[config.mk]
export PLATFORM = ihp-sg13g2
export DESIGN_NAME = ram_load_ctrl_flat
export DESIGN_NICKNAME = d
export VERILOG_FILES = /design/src/rtl/ram_load_ctrl_pkg.sv /design/src/rtl/ram_load_ctrl_if.sv /design/src/rtl/ram_load_ctrl_edge_detector.sv /design/src/rtl/ram_load_ctrl.sv /design/src/flat_wrapper.sv
export SDC_FILE = /design/constraint.sdc
export NUM_CORES = 1
export LEC_CHECK = 0
export BUFFER_PORTS_ARGS = -buffer_cell sg13g2_buf_2
export CORE_AREA = 20 20 83 86
export CTS_BUF_LIST = sg13g2_buf_8 sg13g2_buf_16
export DETAILED_ROUTE_END_ITERATION = 10
export DIE_AREA = 0 0 103 106
export PLACE_DENSITY = 0.68
export SKIP_LAST_GASP = 1
export SYNTH_ARGS = -nofsm -noshare
export SYNTH_HDL_FRONTEND = slang
export SYNTH_SLANG_ARGS = --single-unit
[constraint.sdc]
create_clock -name clk -period 2.4 [get_ports clk]
set_clock_uncertainty 0.2 [all_clocks]
set_input_delay 0.36 -clock clk [delete_from_list [all_inputs] [get_ports clk]]
set_output_delay 0.36 -clock clk [all_outputs]
set_load 0.05 [all_outputs]
[src/rtl/ram_load_ctrl_pkg.sv]
// ram_ctrl_pkg
//   Shared types and sizes for the RAM load controller slice.
//   RAM_ADDR_W / RAM_DATA_W : default RAM port widths
//   RAM_DEPTH               : words loaded per session (= 2**RAM_ADDR_W)
//   ram_ld_state_t          : load controller FSM states
package ram_ctrl_pkg;

  localparam int RAM_ADDR_W = 4;
  localparam int RAM_DATA_W = 8;
  localparam int RAM_DEPTH  = 16;

  typedef enum logic [1:0] {
    S_IDLE,
    S_LOAD,
    S_CHECK,
    S_DONE
  } ram_ld_state_t;

endpackage

[src/rtl/ram_load_ctrl_if.sv]
// ram_load_ctrl_if
//   Bundles every signal between the RAM load controller and its neighbours
//   (prog switch, byte loader, CPU bus/MAR, RAM write port, status).
//   slave modport  : the controller side
//   master modport : the environment side (switch, loader, CPU, RAM)
//   Signals: prog_mode, prog_abort, ld_valid, ld_data, ld_ready,
//            cpu_addr, cpu_wdata, cpu_we, ram_addr, ram_wdata, ram_we,
//            cpu_halt, busy, done, load_count[ADDR_W:0], cksum_err
interface ram_load_ctrl_if
  import ram_ctrl_pkg::*;
#(
  parameter int ADDR_W = RAM_ADDR_W,
  parameter int DATA_W = RAM_DATA_W
);

  logic              prog_mode;
  logic              prog_abort;
  logic              ld_valid;
  logic [DATA_W-1:0] ld_data;
  logic              ld_ready;
  logic [ADDR_W-1:0] cpu_addr;
  logic [DATA_W-1:0] cpu_wdata;
  logic              cpu_we;
  logic [ADDR_W-1:0] ram_addr;
  logic [DATA_W-1:0] ram_wdata;
  logic              ram_we;
  logic              cpu_halt;
  logic              busy;
  logic              done;
  logic [ADDR_W:0]   load_count;
  logic              cksum_err;

  modport slave (
    input  prog_mode, prog_abort, ld_valid, ld_data,
    input  cpu_addr, cpu_wdata, cpu_we,
    output ld_ready, ram_addr, ram_wdata, ram_we,
    output cpu_halt, busy, done, load_count, cksum_err
  );

  modport master (
    output prog_mode, prog_abort, ld_valid, ld_data,
    output cpu_addr, cpu_wdata, cpu_we,
    input  ld_ready, ram_addr, ram_wdata, ram_we,
    input  cpu_halt, busy, done, load_count, cksum_err
  );

endinterface

[src/rtl/ram_load_ctrl_edge_detector.sv]
// edge_detector
//   Flags the cycle in which a level input first reads high.
//   clk           : system clock
//   rst           : asynchronous active-high reset
//   a_i           : level input
//   rising_edge_o : high while a_i is 1 and was 0 at the previous clock edge
module edge_detector (
  input  logic clk,
  input  logic rst,
  input  logic a_i,
  output logic rising_edge_o
);

  logic r_prev;

  // Remember last cycle's level; cleared to 0 so a level already high after
  // reset counts as a fresh edge.
  always_ff @(posedge clk or posedge rst) begin
    if (rst) r_prev <= 1'b0;
    else     r_prev <= a_i;
  end

  assign rising_edge_o = a_i & ~r_prev;

endmodule

[src/rtl/ram_load_ctrl.sv]
// ram_load_ctrl
//   Owns the single write port of the 16x8 program/data RAM. In idle the CPU
//   bus (MAR / bus write) passes straight through; a rising edge on prog_mode
//   opens a load session that halts the CPU, streams 16 loader bytes into
//   addresses 0..15 and then releases the CPU.
//   clk, rst : clock and asynchronous active-high reset
//   bus      : ram_load_ctrl_if.slave (prog switch, loader handshake,
//              CPU bus in, RAM write port out, halt/busy/done/count/cksum)
//   Build option: define RAM_CKSUM_EN to append a checksum byte to every
//   session and drive cksum_err; otherwise cksum_err is tied low.
module ram_load_ctrl
  import ram_ctrl_pkg::*;
#(
  parameter int ADDR_W = RAM_ADDR_W,
  parameter int DATA_W = RAM_DATA_W
) (
  input  logic            clk,
  input  logic            rst,
  ram_load_ctrl_if.slave  bus
);

  localparam int DEPTH = 2 ** ADDR_W;
  localparam int CNT_W = ADDR_W + 1;

  ram_ld_state_t     r_state;
  ram_ld_state_t     w_nextState;
  logic [ADDR_W-1:0] r_ptr;
  logic [CNT_W-1:0]  r_loadCount;
  logic              r_halt;
  logic              w_progEdge;
  logic              w_ldReady;
  logic              w_beat;
  logic              w_lastPtr;

  edge_detector u_edge (
    .clk           (clk),
    .rst           (rst),
    .a_i           (bus.prog_mode),
    .rising_edge_o (w_progEdge)
  );

  assign w_ldReady = (r_state == S_LOAD) || (r_state == S_CHECK);
  assign w_beat    = bus.ld_valid & w_ldReady;
  assign w_lastPtr = (r_ptr == ADDR_W'(DEPTH - 1));

  // State register.
  always_ff @(posedge clk or posedge rst) begin
    if (rst) r_state <= S_IDLE;
    else     r_state <= w_nextState;
  end

  // Next-state logic. Abort wins over everything in LOAD/CHECK; the beat
  // taken in the abort cycle is still written by the output mux below.
  always_comb begin
    w_nextState = r_state;
    case (r_state)
      S_IDLE: begin
        if (w_progEdge) w_nextState = S_LOAD;
      end
      S_LOAD: begin
        if (bus.prog_abort) begin
          w_nextState = S_DONE;
        end else if (w_beat && w_lastPtr) begin
`ifdef RAM_CKSUM_EN
          w_nextState = S_CHECK;
`else
          w_nextState = S_DONE;
`endif
        end
      end
      S_CHECK: begin
        if (bus.prog_abort || w_beat) w_nextState = S_DONE;
      end
      S_DONE: begin
        w_nextState = S_IDLE;
      end
      default: begin
        w_nextState = S_IDLE;
      end
    endcase
  end

  // Write pointer and byte counter: cleared when a session opens, advanced
  // on each data beat. The pointer wraps after 15 so it never leaves the RAM.
  always_ff @(posedge clk or posedge rst) begin
    if (rst) begin
      r_ptr       <= '0;
      r_loadCount <= '0;
    end else if (r_state == S_IDLE && w_progEdge) begin
      r_ptr       <= '0;
      r_loadCount <= '0;
    end else if (r_state == S_LOAD && w_beat) begin
      r_ptr       <= r_ptr + 1'b1;
      r_loadCount <= r_loadCount + 1'b1;
    end
  end

  // CPU halt is registered from the next state so it rises in the first
  // LOAD cycle and falls in the cycle after DONE.
  always_ff @(posedge clk or posedge rst) begin
    if (rst) r_halt <= 1'b0;
    else     r_halt <= (w_nextState != S_IDLE);
  end

`ifdef RAM_CKSUM_EN
  logic [DATA_W-1:0] r_sum;
  logic [DATA_W-1:0] w_sumNext;
  logic              r_cksumErr;

  assign w_sumNext = r_sum + bus.ld_data;

  // Running modulo-256 sum of data beats; the trailing byte must bring it
  // to zero. An abort during CHECK leaves the error flag as it was.
  always_ff @(posedge clk or posedge rst) begin
    if (rst) begin
      r_sum      <= '0;
      r_cksumErr <= 1'b0;
    end else if (r_state == S_IDLE && w_progEdge) begin
      r_sum      <= '0;
      r_cksumErr <= 1'b0;
    end else if (r_state == S_LOAD && w_beat) begin
      r_sum      <= w_sumNext;
    end else if (r_state == S_CHECK && w_beat && !bus.prog_abort) begin
      r_cksumErr <= (w_sumNext != '0);
    end
  end

  assign bus.cksum_err = r_cksumErr;
`else
  assign bus.cksum_err = 1'b0;
`endif

  // RAM port mux: CPU bus passes through with zero latency in idle, loader
  // owns the port otherwise. The write strobe is held off during reset so
  // the RAM is never disturbed while the block is being cleared.
  always_comb begin
    bus.ram_addr  = r_ptr;
    bus.ram_wdata = bus.ld_data;
    bus.ram_we    = 1'b0;
    if (r_state == S_IDLE) begin
      bus.ram_addr  = bus.cpu_addr;
      bus.ram_wdata = bus.cpu_wdata;
      bus.ram_we    = bus.cpu_we & ~rst;
    end else if (r_state == S_LOAD) begin
      bus.ram_we    = w_beat;
    end
  end

  assign bus.ld_ready   = w_ldReady;
  assign bus.busy       = (r_state != S_IDLE);
  assign bus.done       = (r_state == S_DONE);
  assign bus.cpu_halt   = r_halt;
  assign bus.load_count = r_loadCount;

endmodule

[src/flat_wrapper.sv]
// flat-port wrapper written by rule: the top's interface ports become plain ports
module ram_load_ctrl_flat import ram_ctrl_pkg::*;
#(
  parameter int ADDR_W = RAM_ADDR_W,
  parameter int DATA_W = RAM_DATA_W
)
  (clk, rst, bus_prog_mode, bus_prog_abort, bus_ld_valid, bus_ld_data, bus_cpu_addr, bus_cpu_wdata, bus_cpu_we, bus_ld_ready, bus_ram_addr, bus_ram_wdata, bus_ram_we, bus_cpu_halt, bus_busy, bus_done, bus_load_count, bus_cksum_err);
  ram_load_ctrl_if #(.ADDR_W(ADDR_W), .DATA_W(DATA_W)) bus_i ();
  input  logic clk;
  input  logic rst;
  input wire logic [$bits(bus_i.prog_mode)-1:0] bus_prog_mode;
  input wire logic [$bits(bus_i.prog_abort)-1:0] bus_prog_abort;
  input wire logic [$bits(bus_i.ld_valid)-1:0] bus_ld_valid;
  input wire logic [$bits(bus_i.ld_data)-1:0] bus_ld_data;
  input wire logic [$bits(bus_i.cpu_addr)-1:0] bus_cpu_addr;
  input wire logic [$bits(bus_i.cpu_wdata)-1:0] bus_cpu_wdata;
  input wire logic [$bits(bus_i.cpu_we)-1:0] bus_cpu_we;
  output wire logic [$bits(bus_i.ld_ready)-1:0] bus_ld_ready;
  output wire logic [$bits(bus_i.ram_addr)-1:0] bus_ram_addr;
  output wire logic [$bits(bus_i.ram_wdata)-1:0] bus_ram_wdata;
  output wire logic [$bits(bus_i.ram_we)-1:0] bus_ram_we;
  output wire logic [$bits(bus_i.cpu_halt)-1:0] bus_cpu_halt;
  output wire logic [$bits(bus_i.busy)-1:0] bus_busy;
  output wire logic [$bits(bus_i.done)-1:0] bus_done;
  output wire logic [$bits(bus_i.load_count)-1:0] bus_load_count;
  output wire logic [$bits(bus_i.cksum_err)-1:0] bus_cksum_err;
  assign bus_i.prog_mode = bus_prog_mode;
  assign bus_i.prog_abort = bus_prog_abort;
  assign bus_i.ld_valid = bus_ld_valid;
  assign bus_i.ld_data = bus_ld_data;
  assign bus_i.cpu_addr = bus_cpu_addr;
  assign bus_i.cpu_wdata = bus_cpu_wdata;
  assign bus_i.cpu_we = bus_cpu_we;
  assign bus_ld_ready = bus_i.ld_ready;
  assign bus_ram_addr = bus_i.ram_addr;
  assign bus_ram_wdata = bus_i.ram_wdata;
  assign bus_ram_we = bus_i.ram_we;
  assign bus_cpu_halt = bus_i.cpu_halt;
  assign bus_busy = bus_i.busy;
  assign bus_done = bus_i.done;
  assign bus_load_count = bus_i.load_count;
  assign bus_cksum_err = bus_i.cksum_err;
  ram_load_ctrl #(.ADDR_W(ADDR_W), .DATA_W(DATA_W)) u_core (.clk(clk), .rst(rst), .bus(bus_i));
endmodule
[ihp-sg13g2_excerpts/config.mk]
# Excerpt of ihp-sg13g2/config.mk
# A value set with ?= is a default, which the design's own settings replace.
export DONT_USE_CELLS += \
sg13g2_lgcp_1 \
sg13g2_sighold \
sg13g2_slgcp_1 \
sg13g2_dfrbp_2
export MIN_ROUTING_LAYER    ?= Metal2
export MAX_ROUTING_LAYER    ?= Metal5
[ihp-sg13g2_excerpts/tech.lef]
# Excerpt of ihp-sg13g2/lef/sg13g2_tech.lef
LAYER Metal2
  TYPE ROUTING ;
  DIRECTION VERTICAL ;
  PITCH 0.48 ;
  WIDTH 0.20 ;
END Metal2
LAYER Metal3
  TYPE ROUTING ;
  DIRECTION HORIZONTAL ;
  PITCH 0.42 ;
  WIDTH 0.20 ;
END Metal3
LAYER Metal4
  TYPE ROUTING ;
  DIRECTION VERTICAL ;
  PITCH 0.48 ;
  WIDTH 0.20 ;
END Metal4
LAYER Metal5
  TYPE ROUTING ;
  DIRECTION HORIZONTAL ;
  PITCH 0.42 ;
  WIDTH 0.20 ;
END Metal5
# Excerpt of ihp-sg13g2/lef/sg13g2_stdcell.lef
SITE CoreSite
  CLASS CORE ;
  SIZE 0.48 BY 3.78 ;
END CoreSite
[ihp-sg13g2_excerpts/setRC.tcl]
# Excerpt of ihp-sg13g2/setRC.tcl
# Resistance in kohm and capacitance in pF, per um of wire. Final timing uses extracted values instead.
set_layer_rc -layer Metal2 -resistance 2.53519E-03 -capacitance 1.69121E-04
set_layer_rc -layer Metal3 -resistance 1.54329E-03 -capacitance 1.82832E-04
set_layer_rc -layer Metal4 -resistance 6.31424E-04 -capacitance 1.66454E-04
set_layer_rc -layer Metal5 -resistance 6.84051E-04 -capacitance 8.57431E-05
set_wire_rc -signal -resistance 2.07259E-03 -capacitance 1.73072E-04
set_wire_rc -clock -resistance 2.48603E-03 -capacitance 1.44812E-04
[ihp-sg13g2_excerpts/cells.lib]
/* Excerpt of the cell library that the flow read, with its values unchanged. Cells: for some kinds
   of gate, the type with the most instances after synthesis (run 1). It also covers part of the
   worst setup path after synthesis (run 1). Delay tables are given for some arcs of that path.
   Further tables are examples, with their first few index points only. Other cells, attributes and
   tables are omitted. */
/* ihp-sg13g2/lib/sg13g2_stdcell_typ_1p20V_25C.lib */
library (sg13g2_stdcell_typ_1p20V_25C) {
  delay_model : table_lookup;
  capacitive_load_unit (1,pf);
  leakage_power_unit : "1pW";
  time_unit : "1ns";
  voltage_unit : "1V";
  nom_temperature : 25;
  nom_voltage : 1.2;
  operating_conditions (sg13g2_stdcell_typ_1p20V_25C) {
    process : 1;
    temperature : 25;
    voltage : 1.2;
  }
  lu_table_template (TIMING_DELAY_7x7ds1) {
    variable_1 : input_net_transition;
    variable_2 : total_output_net_capacitance;
  }
  power_lut_template (passive_POWER_7x1ds1) {
    variable_1 : input_transition_time;
  }
  cell (sg13g2_dfrbpq_1) {
    area : 48.9888;
    cell_leakage_power : 510.516;
    pin (Q) {
      direction : "output";
      function : "IQ";
      max_capacitance : 0.3;
    }
    pin (CLK) {
      direction : "input";
      capacitance : 0.00276968;
      rise_capacitance : 0.00296935;
      fall_capacitance : 0.00253673;
      internal_power () {
        rise_power (passive_POWER_7x1ds1) {
          index_1 ("0.0186, 0.0966, 0.174");
          values ( \
            "0.0110468, 0.0106605, 0.0106869" \
          );
        }
      }
    }
    pin (D) {
      direction : "input";
      capacitance : 0.00141962;
      rise_capacitance : 0.00140953;
      fall_capacitance : 0.00142972;
    }
    pin (RESET_B) {
      direction : "input";
      capacitance : 0.00508666;
      rise_capacitance : 0.00509659;
      fall_capacitance : 0.00507838;
    }
    ff (IQ,IQN) {
      clear : "RESET_B'";
      clocked_on : "CLK";
      next_state : "D";
    }
  }
  cell (sg13g2_inv_1) {
    area : 5.4432;
    cell_leakage_power : 63.0032;
    pin (Y) {
      direction : "output";
      function : "!(A)";
      max_capacitance : 0.3;
      timing () {
        related_pin : "A";
        timing_sense : negative_unate;
        timing_type : combinational;
        cell_fall (TIMING_DELAY_7x7ds1) {
          index_1 ("0.0186, 0.0966, 0.174, 0.3294, 0.6408, 1.263, 2.5074");
          index_2 ("0.001, 0.0234, 0.039, 0.0648, 0.108, 0.18, 0.3");
          values ( \
            "0.0198838, 0.0721482, 0.106608, 0.163526, 0.258838, 0.417664, 0.68239", \
            "0.0396842, 0.11785, 0.155482, 0.21366, 0.309006, 0.467732, 0.732414", \
            "0.0504068, 0.151895, 0.196172, 0.259858, 0.357974, 0.517016, 0.781368", \
            "0.0639681, 0.20284, 0.259958, 0.33725, 0.447722, 0.613551, 0.87889", \
            "0.0825663, 0.278092, 0.355484, 0.457674, 0.59548, 0.788178, 1.07181", \
            "0.10692, 0.382434, 0.493138, 0.633677, 0.820791, 1.06594, 1.40599", \
            "0.138582, 0.518518, 0.678865, 0.883179, 1.1421, 1.4823, 1.92415" \
          );
        }
      }
    }
    pin (A) {
      direction : "input";
      capacitance : 0.00286745;
      rise_capacitance : 0.0029192;
      fall_capacitance : 0.00281571;
    }
  }
  cell (sg13g2_mux2_1) {
    area : 18.144;
    cell_leakage_power : 246.339;
    pin (X) {
      direction : "output";
      function : "(!S*A0)+(S*A1)";
      max_capacitance : 0.3;
    }
    pin (A0) {
      direction : "input";
      capacitance : 0.00278055;
      rise_capacitance : 0.00282301;
      fall_capacitance : 0.00273808;
    }
    pin (A1) {
      direction : "input";
      capacitance : 0.00288461;
      rise_capacitance : 0.0029269;
      fall_capacitance : 0.00284232;
    }
    pin (S) {
      direction : "input";
      capacitance : 0.00505031;
      rise_capacitance : 0.00509659;
      fall_capacitance : 0.00500403;
    }
  }
  cell (sg13g2_nand2_1) {
    area : 7.2576;
    cell_leakage_power : 81.2456;
    pin (Y) {
      direction : "output";
      function : "!(A*B)";
      max_capacitance : 0.3;
    }
    pin (A) {
      direction : "input";
      capacitance : 0.00288593;
      rise_capacitance : 0.00292764;
      fall_capacitance : 0.00284422;
    }
    pin (B) {
      direction : "input";
      capacitance : 0.00297812;
      rise_capacitance : 0.00309603;
      fall_capacitance : 0.0028602;
    }
  }
  cell (sg13g2_o21ai_1) {
    area : 9.072;
    cell_leakage_power : 126.64;
    pin (Y) {
      direction : "output";
      function : "!((A1+A2)*B1)";
      max_capacitance : 0.3;
      timing () {
        related_pin : "A1";
        timing_sense : negative_unate;
        timing_type : combinational;
        cell_rise (TIMING_DELAY_7x7ds1) {
          index_1 ("0.0186, 0.0966, 0.174, 0.3294, 0.6408, 1.263, 2.5074");
          index_2 ("0.001, 0.0234, 0.039, 0.0648, 0.108, 0.18, 0.3");
          values ( \
            "0.0668415, 0.223627, 0.330984, 0.508018, 0.804765, 1.29807, 2.12143", \
            "0.0953483, 0.256032, 0.363672, 0.540956, 0.837477, 1.33134, 2.15476", \
            "0.113884, 0.283765, 0.391799, 0.569293, 0.86581, 1.36012, 2.18272", \
            "0.14018, 0.334521, 0.447091, 0.626565, 0.923634, 1.41808, 2.24234", \
            "0.177062, 0.419033, 0.545726, 0.737104, 1.04045, 1.5361, 2.35958", \
            "0.230108, 0.545586, 0.69841, 0.92049, 1.25197, 1.76604, 2.59242", \
            "0.311662, 0.729801, 0.929623, 1.20332, 1.59581, 2.17108, 3.04503" \
          );
        }
      }
    }
    pin (A1) {
      direction : "input";
      capacitance : 0.00337155;
      rise_capacitance : 0.00346418;
      fall_capacitance : 0.00327892;
    }
    pin (A2) {
      direction : "input";
      capacitance : 0.0033406;
      rise_capacitance : 0.00352754;
      fall_capacitance : 0.00315366;
    }
    pin (B1) {
      direction : "input";
      capacitance : 0.00320963;
      rise_capacitance : 0.00329962;
      fall_capacitance : 0.00311964;
    }
  }
}
* Word-level counts from Yosys, hierarchy flattened
Index checks and enable logic that the tools add are counted.
** Storage, ports and cells
- Bits in registers :: 13
- Bits of input ports :: 26
- Word-level logic and storage cells :: 38
** Cells by class
- Add/subtract/negate cells :: 2
- Equality and inequality tests :: 4
- Multiplexer cells :: 13
- Bitwise logic cells :: 5
- Reductions and logical operators :: 9
** Operator list (count)
- two-way mux 4 bit :: 3
- two-way mux 5 bit :: 2
- two-way mux 2 bit :: 4
- two-way mux 8 bit :: 1
- one-hot mux 2 bit (4 select lines) :: 1
- nonzero test 2 bit :: 3
- adder 5 x 1 -> 5 bit, second input constant :: 1
- adder 4 x 1 -> 4 bit, second input constant :: 1
- == test 2 bit, second input constant :: 2
- == test 4 bit, second input constant :: 1
- AND 1 bit :: 3
- logical AND 1 bit :: 3
- == test 2 x 1 -> 1 bit, second input constant :: 1
- logical NOT 2 bit :: 1
- logical OR 1 bit :: 2
- two-way mux 1 bit :: 2
- inverter 1 bit :: 2

* Longest topological paths before layout
Gate-level depths: netlist (run 1).
- Depth after elaboration :: 8
- Mapped depth :: 4
- Depth with buffers taken out :: 3

* Cells and area by module
From an unflattened synthesis (run 1), not the netlist that was laid out.
** Second synthesis, totals
- Cell total of the unflattened synthesis :: 87
- Area, all modules :: 1427.9 um2
** By module, submodules not included
- ram_load_ctrl :: instances 1, cells each 84, area an instance 1360.8 um2, seq. area each 587.9 um2
- edge_detector :: instances 1, cells each 3, area an instance 67.1 um2, seq. area each 49.0 um2

* Worst setup path after synthesis (run 1)
No wires, ideal clock.
- Kind :: register -> output
- Start :: reg u_core.r_state[1]
- End :: out bus_ram_we
- Data arrival time :: 1089 ps
- Path slack :: 751 ps
- Stages on the path, launching flop included :: 5
- Cell sequence :: dfrbpq_1 nor2_1 buf_2 inv_1 o21ai_1
** On the way
- Longest elaborated chain between the ends :: 5
- Elaborated cells between the ends (all ways) :: 7
** RTL lines
- from (decl) :: RTL line ram_load_ctrl.sv:25 : ram_ld_state_t r_state;
- from (signal assigned) :: RTL line ram_load_ctrl.sv:49 : else r_state <= w_nextState;
- == test 2 x 1 -> 1 bit / == test 2 bit (equally long branches) :: RTL line ram_load_ctrl.sv:42, ram_load_ctrl.sv:144
- logical OR 1 bit :: RTL line ram_load_ctrl.sv:42 : assign w_ldReady = (r_state == S_LOAD) || (r_state == S_CHECK);
- AND 1 bit :: RTL line ram_load_ctrl.sv:43 : assign w_beat = bus.ld_valid & w_ldReady;
- two-way mux 1 bit :: RTL line ram_load_ctrl.sv:144 : end else if (r_state == S_LOAD) begin
- two-way mux 1 bit * :: RTL line ram_load_ctrl.sv:140 : if (r_state == S_IDLE) begin
- to (decl) :: RTL line flat_wrapper.sv:21 : output wire logic [$bits(bus_i.ram_we)-1:0] bus_ram_we;
Every way passes the cells marked *; elsewhere a longest branch is shown, timed or not.

* Worst setup path after layout (run 1)
- Start :: reg u_core.r_state[1]
- End :: out bus_ram_wdata[3]
** On the way
- Longest elaborated chain between the ends :: 2
** RTL lines
- logical NOT 2 bit :: RTL line ram_load_ctrl.sv:140
- two-way mux 8 bit :: RTL line ram_load_ctrl.sv:140
- to (decl) :: RTL line flat_wrapper.sv:20 : output wire logic [$bits(bus_i.ram_wdata)-1:0] bus_ram_wdata;
No other way between the ends.

* The excerpt's cells in the synthesized netlist (run 1)
** Instances and area
- dfrbpq_1 :: count 13, area of all instances 636.9 um2
- o21ai_1 :: count 13, area of all instances 117.9 um2
- mux2_1 :: count 9, area of all instances 163.3 um2
- nand2_1 :: count 9, area of all instances 65.3 um2
- inv_1 :: count 8, area of all instances 43.5 um2
- other types (16) :: count 38, area of all instances 390.1 um2
- all cells :: count 90, area of all instances 1417.0 um2

* Slew, load and delay along the worst setup path after synthesis (run 1)
No wires, ideal clock.
** Launch
- Kind :: register -> output
- Launch clock arrival :: 0.0000 ns
** Arc by arc
- dfrbpq_1 :: timing arc CLK to Q, transitions rise to fall, slew at the input 0.0000 ns, fanout 6, output load 0.0160 pF, arc delay 0.1819 ns
- nor2_1 :: timing arc A to Y, transitions fall to rise, slew at the input 0.0574 ns, fanout 3, output load 0.0085 pF, arc delay 0.0988 ns
- buf_2 :: timing arc A to X, transitions rise to rise, slew at the input 0.0923 ns, fanout 10, output load 0.0420 pF, arc delay 0.1551 ns
- inv_1 :: timing arc A to Y, transitions rise to fall, slew at the input 0.0954 ns, fanout 2, output load 0.0533 pF, arc delay 0.1869 ns
- o21ai_1 :: timing arc A1 to Y, transitions fall to rise, slew at the input 0.1705 ns, fanout 1, output load 0.0500 pF, arc delay 0.4662 ns
** At the end point
- Data arrival time :: 1.0889 ns
- Data required time :: 1.8400 ns
- Path slack :: 0.7511 ns

==> results of run 1 <==
[per-stage QoR]
| stage | setup WS (ns) | hold slack [ns] | std cells |
|---|---|---|---|
| after floorplan | 0.751 | 0.101 | 90 |
| after global placement | 0.876 | 0.109 | 138 |
| after detailed placement | 0.839 | 0.115 | 138 |
| after CTS | 0.692 | 0.122 | 142 |
| after global routing | 0.592 | 0.119 | 142 |
| final | 0.705 | 0.120 | 142 |
[registers in the layout (all words and copies together), names as in the netlist]
signal	flops
u_core.u_edge.r_prev	1
u_core.bus.load_count	5
u_core.r_state	2
u_core.r_ptr	4
u_core.bus.cpu_halt	1
[routing by layer]
layer | share of wire, % | routed length, um | global-route usage [%] | vias to the layer above
Metal5 | 0 | 0 | 0 | -
Metal4 | 1.9 | 66 | 0 | 0
Metal3 | 36 | 1240 | 5.99 | 16
Metal2 | 62 | 2170 | 13.1 | 350
Metal1 | - | - | - | 421
[path summary, 6_finish.rpt]
| kind | end | slack (ns) | depth (start not counted) |
|---|---|---|---|
| max | bus_ram_wdata[3] | 0.70 | 5 |
| max in group asynchronous | u_core.bus.cpu_halt | 1.35 | 3 |
| min reg2reg | u_core.bus.load_count[4] | 0.12 | 2 |
| min | u_core.bus.load_count[4] | 0.12 | 2 |
| min in group asynchronous | u_core.bus.load_count[1] | 0.39 | 2 |
| max reg2reg | u_core.bus.load_count[3] | 1.14 | 4 |
[worst max-delay path, delay by kind of cell, from the launching register on]
kind          cells  cell delay [ns]
buf+inv           3             0.51
simple gates      1             0.09
mux               1             0.20
flops             1             0.21
[Yosys cell counts, drive strengths merged]
cell	instances
nand4	3
nand3b	2
a21oi	7
nor2	5
tielo	1
o21ai	13
and2	2
dfrbpq	13
nand3	2
mux2	9
nand2	9
a21o	2
inv	8
or3	5
nor2b	4
a22oi	1
buf	4
[power breakdown]
| part | switching (uW) | total [uW] | internal, uW |
|---|---|---|---|
| Combinational | 398 | 593 | 196 |
| Clock | 50.9 | 144 | 93.4 |
| Sequential | 43.9 | 431 | 387 |
| Total | 493 | 1170 | 676 |
[cells in the final DEF (no fill, tap or decap), drive strengths merged]
cell,instances
a21o,2
a21oi,7
a22oi,1
and2,2
buf,55
dfrbpq,13
inv,9
mux2,9
nand2,9
nand3,2
nand3b,2
nand4,3
nor2,5
nor2b,4
o21ai,13
or3,5
tielo,1
[cells by family after synthesis]
group                  Yosys count
and+or+nand+nor                 32
DFF                             13
other                            1
muxes                            9
buffers and inverters           12
AOI/OAI and AO/OA               23
[area by class of cell]
class                           count  area, um2  share of cell area [%]
Sequential cell                    13        637                    33.2
Tie cell                            1       7.26                   0.379
Clock inverter                      1       5.44                   0.284
Inverter                            8       43.5                    2.27
Multi-Input combinational cell     64        689                    36.0
Clock buffer                        3       70.8                    3.69
Timing Repair Buffer               52        463                    24.1
==> impl_metrics.prom, run 1 <==
# TYPE chip_impl_metric gauge
chip_impl_metric{name="fanout_violations",unit=""} 0
chip_impl_metric{name="post-route-cell-area",unit="um2"} 1920
chip_impl_metric{name="achievable-frequency",unit="MHz"} 590
chip_impl_info{name="timing.hold.worst.class",value="flop to flop"} 1
chip_impl_info{name="yosysTopAreaCell",value="dfrbpq_1"} 1
chip_impl_info{name="critical-path-top-cell-by-count",value="buf_1"} 1
chip_impl_metric{name="critical_path.max_stage_delay",unit="ns"} 0.21
chip_impl_metric{name="fin_crit_sh",unit="%"} 70.6
chip_impl_metric{name="path_clk_slew",unit="ns"} 0.03
chip_impl_metric{name="final_util",unit="%"} 50.8
chip_impl_metric{name="detail_route.wirelength",unit="um"} 3480
chip_impl_info{name="startpoint_kind_of_the_worst_setup_timing_path",value="flop"} 1
chip_impl_metric{name="wire_per_inst",unit="um"} 24.5
chip_impl_metric{name="insertion_delay",unit="ns"} 0.13
chip_impl_metric{name="dp_hpwl",unit="um"} 2990
chip_impl_metric{name="n_fill_cell",unit=""} 228
chip_impl_info{name="crit_chain",value="nor2_1 -> buf_1 -> buf_1 -> mux2_1 -> buf_2"} 1
chip_impl_metric{name="syn_to_final_growth",unit="%"} 35.2
chip_impl_info{name="slowest_stage",value="dfrbpq_1"} 1
chip_impl_metric{name="p_total",unit="uW"} 1170
chip_impl_metric{name="taps",unit=""} 0
chip_impl_metric{name="drive_above_1_share",unit="%"} 38.7
chip_impl_metric{name="timing.final.hold_violations",unit=""} 0
chip_impl_metric{name="area_inside_the_core_boundary",unit="um2"} 3770
chip_impl_metric{name="synth_compound_area_share",unit="%"} 15.7
chip_impl_metric{name="critPathRequiredTime",unit="ns"} 1.84
chip_impl_metric{name="detailroute.via_count",unit=""} 787
chip_impl_metric{name="core_rows",unit=""} 16
chip_impl_metric{name="cts_buffer_depth",unit=""} 2
chip_impl_metric{name="grtUsageTotal",unit="%"} 4.50
chip_impl_metric{name="design.die.area",unit="um2"} 10900
chip_impl_info{name="tritoncts_clock_tree",value="built"} 1
chip_impl_metric{name="synth-seq-cells",unit=""} 13
chip_impl_metric{name="slew_viol_final",unit=""} 0
chip_impl_info{name="run_status",value="finished, final reports clean"} 1
chip_impl_info{name="hold_path.startpoint",value="u_core.bus.load_count[4]"} 1
chip_impl_metric{name="drtAntennaViolNets",unit=""} 0
chip_impl_metric{name="total_number_of_h_tree_levels",unit=""} 1
chip_impl_metric{name="yosysWarningCount",unit=""} 1
chip_impl_info{name="clockRootBuffer",value="buf_8"} 1
chip_impl_metric{name="gp_congestion",unit=""} 0.504
chip_impl_metric{name="initial_core_util",unit="%"} 37.5
chip_impl_info{name="worst_setup_path_end_kind",value="primary output"} 1
chip_impl_metric{name="path_max_fanout",unit=""} 8
chip_impl_metric{name="grt_pass1_wl",unit="um"} 5050
chip_impl_metric{name="syn-mean-instance-area",unit="um2"} 15.7
chip_impl_metric{name="layout.nets",unit=""} 169
chip_impl_metric{name="mappedNetlistNets",unit=""} 116
chip_impl_metric{name="timing.setup.tns",unit="ns"} 0
chip_impl_metric{name="power-per-cell-area",unit="nW/um2"} 610
chip_impl_metric{name="num_antenna_cells",unit=""} 0
chip_impl_metric{name="drt-vias-per-instance",unit=""} 5.54
chip_impl_metric{name="worstPathArrival",unit="ns"} 1.14
chip_impl_metric{name="dpl_cell_area",unit="um2"} 1840
chip_impl_metric{name="min_period",unit="ns"} 1.70
chip_impl_info{name="largest_family_of_logic_cells_by_synthesized_area",value="simple AND/OR/NAND/NOR gates"} 1
chip_impl_metric{name="post_cts_repair_timing_setup_buffer_count",unit=""} 0
chip_impl_metric{name="synth_cell_type_count",unit=""} 21
chip_impl_metric{name="synth.top_cell.area_share",unit="%"} 44.9
chip_impl_metric{name="drc_errors",unit=""} 0
chip_impl_metric{name="grt_overflow",unit=""} 0
chip_impl_metric{name="synth_seq_area_share",unit="%"} 44.9
chip_impl_metric{name="worst-slew-pin-transition",unit="ns"} 0.261
chip_impl_metric{name="max_slew_headroom",unit="%"} 89.6
chip_impl_metric{name="maximum_number_of_pins_on_one_net_before_global_route_repair",unit=""} 9
chip_impl_metric{name="ios",unit=""} 49
chip_impl_metric{name="io_buffers",unit=""} 47
chip_impl_metric{name="antenna_violations_before_repair",unit=""} 0
chip_impl_metric{name="finalSetupViolCount",unit=""} 0
chip_impl_metric{name="power.static_leakage",unit="uW"} 0.126
chip_impl_metric{name="synth-simple-area-share",unit="%"} 21.4
chip_impl_metric{name="detail_route.first_pass.iterations",unit=""} 4
chip_impl_metric{name="synth_mux_area_share",unit="%"} 11.5
chip_impl_metric{name="maxCapViolations",unit=""} 0
chip_impl_metric{name="grt_pass1_vias",unit=""} 728
chip_impl_info{name="path_class",value="flop to primary output"} 1
chip_impl_info{name="critPathLaunch",value="u_core.r_state[1]"} 1
chip_impl_info{name="netlist_top_cells_area",value="dfrbpq_1 (45%), mux2_1 (12%), o21ai_1 (8.3%)"} 1
chip_impl_metric{name="dr.first_iter.drc_count",unit=""} 55
chip_impl_metric{name="cts_hold_buffers",unit=""} 0
chip_impl_metric{name="clock-sinks",unit=""} 13
chip_impl_metric{name="synth_xor_xnor_area_share",unit="%"} 0
chip_impl_info{name="r2r-start",value="u_core.r_state[1]"} 1
chip_impl_metric{name="cts_resized",unit=""} 0
chip_impl_metric{name="dieHeight",unit="um"} 106
chip_impl_metric{name="power.ir.vdd_worst",unit="uV"} 10400
chip_impl_metric{name="numCtsBuffers",unit=""} 3
chip_impl_metric{name="synthesized_instance_count",unit=""} 90
chip_impl_metric{name="die-width",unit="um"} 103
chip_impl_metric{name="netlist_area_before_placement",unit="um2"} 1420
chip_impl_info{name="grt_setup_unrepaired",value="false"} 1
Note: power is estimated with default switching activity, not from simulation.
==> inputs of run 2 (changes only) <==
ABC_AREA = 1   (was not set)
PLACE_DENSITY = 0.71   (was 0.68)
clock period = 1.55 ns   (was 2.4 ns; I/O delays follow)
==> impl_metrics.prom, run 2 <==
# TYPE chip_impl_metric gauge
chip_impl_metric{name="cts_buffer_depth",unit=""} 2
chip_impl_metric{name="antenna_violations_before_repair",unit=""} 0
chip_impl_metric{name="max_slew_headroom",unit="%"} 89.7
chip_impl_metric{name="grtUsageTotal",unit="%"} 4.59
chip_impl_metric{name="layout.area.seq",unit="um2"} 637
chip_impl_metric{name="numCtsBuffers",unit=""} 3
chip_impl_info{name="synthMostInstantiatedCell",value="dfrbpq_1"} 1
chip_impl_metric{name="postLayoutSetupSlackWorst",unit="ns"} 0.148
chip_impl_metric{name="hold_depth",unit=""} 2
chip_impl_info{name="r2r-end",value="u_core.bus.load_count[2]"} 1
chip_impl_metric{name="achievable-frequency",unit="MHz"} 713
chip_impl_metric{name="power.static_leakage",unit="uW"} 0.124
chip_impl_metric{name="synth-seq-cells",unit=""} 13
chip_impl_metric{name="drt-vias-per-instance",unit=""} 5.08
chip_impl_metric{name="area_inside_the_core_boundary",unit="um2"} 3770
chip_impl_metric{name="syn-mean-instance-area",unit="um2"} 15.4
chip_impl_metric{name="n_fill_cell",unit=""} 230
chip_impl_metric{name="design.die.area",unit="um2"} 10900
chip_impl_metric{name="layout.nets",unit=""} 178
chip_impl_metric{name="critPathRequiredTime",unit="ns"} 1.12
chip_impl_metric{name="critical_path.max_stage_delay",unit="ns"} 0.22
chip_impl_metric{name="num_antenna_cells",unit=""} 0
chip_impl_metric{name="maximum_number_of_pins_on_one_net_before_global_route_repair",unit=""} 9
chip_impl_info{name="crit_chain",value="nor2_2 -> buf_2 -> mux2_1 -> buf_2"} 1
chip_impl_metric{name="timing.setup.tns",unit="ns"} 0
chip_impl_metric{name="synth_seq_area_share",unit="%"} 45.0
chip_impl_metric{name="insertion_delay",unit="ns"} 0.13
chip_impl_metric{name="grt_pass1_vias",unit=""} 766
chip_impl_metric{name="post-route-cell-area",unit="um2"} 1980
chip_impl_metric{name="r2r_setup_slack",unit="ns"} 0.30
chip_impl_metric{name="detail_route.wirelength",unit="um"} 3570
chip_impl_metric{name="total_number_of_h_tree_levels",unit=""} 1
chip_impl_metric{name="fanout_violations",unit=""} 0
chip_impl_metric{name="largest_register_ff_count",unit=""} 5
chip_impl_metric{name="whs",unit="ns"} 0.113
chip_impl_metric{name="metal3_wl",unit="um"} 1890
chip_impl_metric{name="ios",unit=""} 49
chip_impl_info{name="yosysTopAreaCell",value="dfrbpq_1"} 1
chip_impl_info{name="tritoncts_clock_tree",value="built"} 1
chip_impl_metric{name="path_clk_slew",unit="ns"} 0.03
chip_impl_info{name="critical-path-top-cell-by-count",value="buf_2"} 1
chip_impl_metric{name="wl_on_metal2",unit="um"} 1650
chip_impl_metric{name="synth_cell_type_count",unit=""} 22
chip_impl_metric{name="routed-wl-metal4",unit="um"} 27
chip_impl_metric{name="yosysWarningCount",unit=""} 1
chip_impl_info{name="netlist_top_cells_area",value="dfrbpq_1 (45%), mux2_1 (14%), nand2_1 (6.2%)"} 1
chip_impl_metric{name="dieHeight",unit="um"} 106
chip_impl_metric{name="synth_xor_xnor_area_share",unit="%"} 3.08
chip_impl_metric{name="reg2reg_depth",unit=""} 6
chip_impl_metric{name="min_period",unit="ns"} 1.40
chip_impl_info{name="grt_setup_unrepaired",value="false"} 1
chip_impl_info{name="startpoint_kind_of_the_worst_setup_timing_path",value="flop"} 1
chip_impl_metric{name="clock-sinks",unit=""} 13
chip_impl_metric{name="synth_compound_area_share",unit="%"} 7.05
chip_impl_metric{name="die-width",unit="um"} 103
chip_impl_metric{name="dp_hpwl",unit="um"} 3050
chip_impl_info{name="r2r-start",value="u_core.r_state[1]"} 1
chip_impl_metric{name="final_util",unit="%"} 52.4
chip_impl_metric{name="slew_viol_final",unit=""} 0
chip_impl_metric{name="synth-simple-area-share",unit="%"} 22.3
chip_impl_metric{name="detailroute.via_count",unit=""} 767
chip_impl_metric{name="power.ir.vdd_worst",unit="uV"} 8590
chip_impl_metric{name="worst-slew-pin-transition",unit="ns"} 0.259
chip_impl_info{name="clockRootBuffer",value="buf_8"} 1
chip_impl_metric{name="initial_core_util",unit="%"} 37.5
chip_impl_info{name="layout.cells.most_common",value="buf_2"} 1
chip_impl_metric{name="timing.final.hold_violations",unit=""} 0
chip_impl_info{name="whs_endpoint",value="u_core.bus.load_count[3]"} 1
chip_impl_info{name="netlist_top_cells_count",value="dfrbpq_1 (13), nand2_1 (12), inv_1 (11), mux2_1 (11), nand3_1 (8)"} 1
chip_impl_metric{name="dr.first_iter.drc_count",unit=""} 32
chip_impl_metric{name="placement_stage_worst_setup_slack",unit="ns"} 0.204
chip_impl_metric{name="synth_mux_area_share",unit="%"} 14.1
chip_impl_metric{name="synth.top_cell.area_share",unit="%"} 45.0
chip_impl_metric{name="detail_route.first_pass.iterations",unit=""} 4
chip_impl_metric{name="drtAntennaViolNets",unit=""} 0
chip_impl_info{name="slowest_stage",value="dfrbpq_1"} 1
chip_impl_metric{name="maxCapViolations",unit=""} 0
chip_impl_metric{name="path_max_fanout",unit=""} 8
chip_impl_metric{name="gp_congestion",unit=""} 0.598
chip_impl_metric{name="io_buffers",unit=""} 47
chip_impl_metric{name="grt_pass1_wl",unit="um"} 5300
chip_impl_info{name="synth_top_flop_cell",value="dfrbpq_1"} 1
chip_impl_info{name="run_status",value="finished, final reports clean"} 1
chip_impl_info{name="hold_path.startpoint",value="u_core.bus.load_count[3]"} 1
chip_impl_info{name="timing.hold.worst.class",value="flop to flop"} 1
chip_impl_info{name="worst_setup_path_end_kind",value="primary output"} 1
chip_impl_metric{name="syn_to_final_growth",unit="%"} 39.7
chip_impl_metric{name="mappedNetlistNets",unit=""} 118
chip_impl_metric{name="drive_above_1_share",unit="%"} 37.7
chip_impl_metric{name="grt_overflow",unit=""} 0
chip_impl_metric{name="dpl_cell_area",unit="um2"} 1850
chip_impl_metric{name="power-per-cell-area",unit="nW/um2"} 993
chip_impl_metric{name="finalSetupViolCount",unit=""} 0
chip_impl_info{name="layout_common_cells",value="buf_2 (48), dfrbpq_1 (13), inv_1 (12), nand2_1 (12), mux2_1 (11)"} 1
chip_impl_metric{name="synthesized_instance_count",unit=""} 92
chip_impl_metric{name="worstPathArrival",unit="ns"} 0.97
chip_impl_metric{name="core_rows",unit=""} 16
chip_impl_info{name="path_class",value="flop to primary output"} 1
chip_impl_metric{name="fin_crit_sh",unit="%"} 90.5
chip_impl_metric{name="drc_errors",unit=""} 0
chip_impl_metric{name="netlist_area_before_placement",unit="um2"} 1420
chip_impl_metric{name="multi_input_comb_area",unit="um2"} 659
chip_impl_metric{name="taps",unit=""} 0
chip_impl_info{name="largest_family_of_logic_cells_by_synthesized_area",value="simple AND/OR/NAND/NOR gates"} 1
chip_impl_metric{name="wire_per_inst",unit="um"} 23.6
## run 2: what timing repair did
item | CTS | global route
hold endpoints to repair | 1 | 0
resized for setup | 0 | 0
setup endpoints to repair | 0 | 4
hold buffers | 1 | 0
setup buffers | 0 | 5
## run 2: per-stage QoR
step | cells | power, uW
floorplan | 92 | 1440
global placement | 141 | 1700
detailed placement | 141 | 1710
CTS | 146 | 1940
global route | 151 | 2060
finish | 151 | 1960
## run 2: worst max-delay path: cells and delay by family, from the launching register on
| kind | cells | cell delay (ns) |
|---|---|---|
| and+or+nand+nor | 1 | 0.11 |
| DFF | 1 | 0.22 |
| muxes | 1 | 0.19 |
| buffers and inverters | 2 | 0.31 |
## run 2: cells by family (layout without fill, tap and decap cells)
| group | Yosys count | in the layout |
|---|---|---|
| AO/OA/AOI/OAI | 11 | 11 |
| multiplexers | 11 | 11 |
| other | 1 | 1 |
| AND/OR/NAND/NOR | 37 | 37 |
| XOR/XNOR | 3 | 3 |
| buffers and inverters | 16 | 75 |
| flip-flops | 13 | 13 |
## run 2: power breakdown
group | internal, uW | switching, uW | total (uW)
Combinational | 369 | 671 | 1040
Sequential | 624 | 74.2 | 699
Clock | 145 | 80.1 | 225
## run 2: final cells by class
class                           instances  share of cell area (%)
Tie cell                                1                   0.367
Sequential cell                        13                    32.2
Multi-Input combinational cell         62                    33.3
Clock buffer                            3                    3.58
Timing Repair Buffer                   58                    26.1
Inverter                               13                    4.13
Clock inverter                          1                   0.275
## run 2: worst max path at each step
stage                                 start                to  depth (start not counted)
after CTS                 u_core.r_state[1]  bus_ram_wdata[1]                          4
after floorplan           u_core.r_state[1]        bus_ram_we                          3
after detailed placement  u_core.r_state[1]  bus_ram_wdata[1]                          4
after global routing      u_core.r_state[1]  bus_ram_wdata[1]                          4
after global placement    u_core.r_state[1]  bus_ram_wdata[1]                          4
final                     u_core.r_state[1]  bus_ram_wdata[1]                          4
## run 2: per-layer routing
metal / GRT usage, % / share of wire (%) / vias up
Metal5: 0 / 0 / -
Metal3: 8.13 / 53 / 6
Metal1: - / - / 427
Metal2: 10.5 / 46 / 334
Metal4: 0 / 0.76 / 0
==> inputs of run 3 (changes only) <==
CORE_AREA = 17 17 80 83   (was 20 20 83 86)
DIE_AREA = 0 0 97 100   (was 0 0 103 106)
PLACE_DENSITY = 0.75   (was 0.71)
==> impl_metrics.prom, run 3 (synthesis results as in run 2) <==
# TYPE chip_impl_metric gauge
chip_impl_metric{name="final_util",unit="%"} 52.2
chip_impl_metric{name="num_antenna_cells",unit=""} 0
chip_impl_info{name="hold_path.startpoint",value="u_core.r_ptr[2]"} 1
chip_impl_metric{name="detail_route.first_pass.iterations",unit=""} 4
chip_impl_metric{name="numCtsBuffers",unit=""} 3
chip_impl_metric{name="power.ir.vdd_worst",unit="uV"} 8140
chip_impl_metric{name="area_inside_the_core_boundary",unit="um2"} 3770
chip_impl_metric{name="power.static_leakage",unit="uW"} 0.126
chip_impl_metric{name="n_fill_cell",unit=""} 219
chip_impl_metric{name="grt_pass1_wl",unit="um"} 5360
chip_impl_metric{name="max_slew_headroom",unit="%"} 89.8
chip_impl_metric{name="taps",unit=""} 0
chip_impl_metric{name="die-width",unit="um"} 97
chip_impl_metric{name="min_period",unit="ns"} 1.38
chip_impl_metric{name="fanout_violations",unit=""} 0
chip_impl_metric{name="layout.nets",unit=""} 176
chip_impl_metric{name="dr.first_iter.drc_count",unit=""} 34
chip_impl_metric{name="detail_route.wirelength",unit="um"} 3450
chip_impl_metric{name="cts_buffer_depth",unit=""} 2
chip_impl_metric{name="ios",unit=""} 49
chip_impl_metric{name="placed_cells",unit=""} 140
chip_impl_info{name="slowest_stage",value="dfrbpq_1"} 1
chip_impl_metric{name="gp_congestion",unit=""} 0.512
chip_impl_info{name="path_class",value="flop to primary output"} 1
chip_impl_metric{name="post_layout_nonfiller_instances",unit=""} 149
chip_impl_metric{name="initial_core_util",unit="%"} 37.5
chip_impl_metric{name="dp_hpwl",unit="um"} 2950
chip_impl_metric{name="grt_pass1_vias",unit=""} 801
chip_impl_metric{name="maximum_number_of_pins_on_one_net_before_global_route_repair",unit=""} 9
chip_impl_info{name="critPathLaunch",value="u_core.r_state[1]"} 1
chip_impl_info{name="tritoncts_clock_tree",value="built"} 1
chip_impl_metric{name="design.die.area",unit="um2"} 9700
chip_impl_metric{name="antenna_violations_before_repair",unit=""} 0
chip_impl_metric{name="largest_register_ff_count",unit=""} 5
chip_impl_metric{name="grtUsageTotal",unit="%"} 5.09
chip_impl_metric{name="slew_viol_final",unit=""} 0
chip_impl_info{name="crit_chain",value="nor2_2 -> buf_2 -> mux2_1 -> buf_2"} 1
chip_impl_metric{name="io_buffers",unit=""} 47
chip_impl_metric{name="critPathRequiredTime",unit="ns"} 1.12
chip_impl_metric{name="fin_crit_sh",unit="%"} 89.3
chip_impl_info{name="clockRootBuffer",value="buf_8"} 1
chip_impl_metric{name="worstPathArrival",unit="ns"} 0.95
chip_impl_metric{name="timing.setup.tns",unit="ns"} 0
chip_impl_metric{name="critical_path.max_stage_delay",unit="ns"} 0.22
chip_impl_metric{name="path_max_fanout",unit=""} 8
chip_impl_metric{name="grt_overflow",unit=""} 0
chip_impl_metric{name="path_clk_slew",unit="ns"} 0.03
chip_impl_metric{name="detailroute.via_count",unit=""} 783
chip_impl_metric{name="wire_per_inst",unit="um"} 23.2
chip_impl_info{name="timing.hold.worst.class",value="flop to flop"} 1
chip_impl_metric{name="maxCapViolations",unit=""} 0
chip_impl_metric{name="finalSetupViolCount",unit=""} 0
chip_impl_metric{name="core_rows",unit=""} 16
chip_impl_info{name="r2r-start",value="u_core.r_state[1]"} 1
chip_impl_info{name="layout.cells.most_common",value="buf_2"} 1
chip_impl_metric{name="total_number_of_h_tree_levels",unit=""} 1
chip_impl_info{name="run_status",value="finished, final reports clean"} 1
chip_impl_metric{name="worst-slew-pin-transition",unit="ns"} 0.255
chip_impl_metric{name="dieHeight",unit="um"} 100
chip_impl_metric{name="drt-vias-per-instance",unit=""} 5.26
chip_impl_metric{name="drive_above_1_share",unit="%"} 38.9
chip_impl_info{name="worst_setup_path_end_kind",value="primary output"} 1
chip_impl_info{name="critical-path-top-cell-by-count",value="buf_2"} 1
chip_impl_info{name="layout_common_cells",value="buf_2 (48), dfrbpq_1 (13), inv_1 (12), nand2_1 (12), mux2_1 (11)"} 1
chip_impl_metric{name="timing.final.hold_violations",unit=""} 0
chip_impl_info{name="critical-path-top-delay-family",value="buffers and inverters"} 1
chip_impl_metric{name="clock-sinks",unit=""} 13
chip_impl_metric{name="achievable-frequency",unit="MHz"} 722
chip_impl_metric{name="syn_to_final_growth",unit="%"} 39.2
chip_impl_metric{name="drtAntennaViolNets",unit=""} 0
chip_impl_metric{name="insertion_delay",unit="ns"} 0.13
chip_impl_info{name="startpoint_kind_of_the_worst_setup_timing_path",value="flop"} 1
chip_impl_metric{name="buffers_inverters_on_critical_path",unit=""} 2
chip_impl_info{name="grt_setup_unrepaired",value="false"} 1
chip_impl_metric{name="power-per-cell-area",unit="nW/um2"} 995
chip_impl_metric{name="p_total",unit="uW"} 1960
chip_impl_metric{name="drc_errors",unit=""} 0
-- run 3: layout make-up --
| type | instances | area [um2] | share of cell area [%] |
|---|---|---|---|
| clock buffers | 3 | 70.8 | 3.59 |
| clock inverters | 1 | 5.44 | 0.276 |
| inverters | 13 | 81.6 | 4.14 |
| multi-input cells | 62 | 659 | 33.4 |
| flip-flops and latches | 13 | 637 | 32.3 |
| tie cells | 1 | 7.26 | 0.368 |
| repair buffers | 56 | 510 | 25.9 |
-- run 3: worst reg2reg max path, stage delays in order, from the launching register on --
cell	delay [ns]
dfrbpq_1	0.22
nor2_2	0.11
buf_1	0.13
nand3_1	0.24
buf_4	0.16
nand3_1	0.05
o21ai_1	0.05
-- run 3: repair_timing --
item / 4_1_cts / 5_1_grt
endpoints found under the setup margin: 0 / 8
resized for setup: 0 / 0
setup buffers: 0 / 4
hold buffers: 1 / 0
hold endpoints to repair: 1 / 0
-- run 3: through the flow --
step | hold slack [ns] | area (um2) | setup slack, ns
after floorplan | 0.0647 | 1420 | 0.118
after global placement | 0.104 | 1850 | 0.220
after detailed placement | 0.112 | 1850 | 0.166
after CTS | 0.121 | 1940 | 0.0209
after global routing | 0.150 | 1970 | 0.0938
final | 0.119 | 1970 | 0.166
-- run 3: worst paths after layout --
check	to	slack [ns]	cells after the start
min in group asynchronous	u_core.r_state[0]	0.24	2
min reg2reg	u_core.r_ptr[2]	0.12	2
max	bus_ram_wdata[2]	0.17	4
max reg2reg	u_core.bus.load_count[2]	0.28	6
min	u_core.r_ptr[2]	0.12	2
max in group asynchronous	u_core.bus.load_count[0]	0.60	3
-- run 3: layer usage --
layer / wire length, um / global-route usage (%) / up-vias
Metal5: 0 / 0 / -
Metal4: 47 / 0 / 0
Metal3: 1730 / 8.32 / 14
Metal2: 1670 / 12.7 / 352
Metal1: - / - / 417
-- run 3: report_power, final --
part,internal (uW),switching [uW]
clock network,145,76.5
logic,368,672
registers,624,74.5
total,1140,823
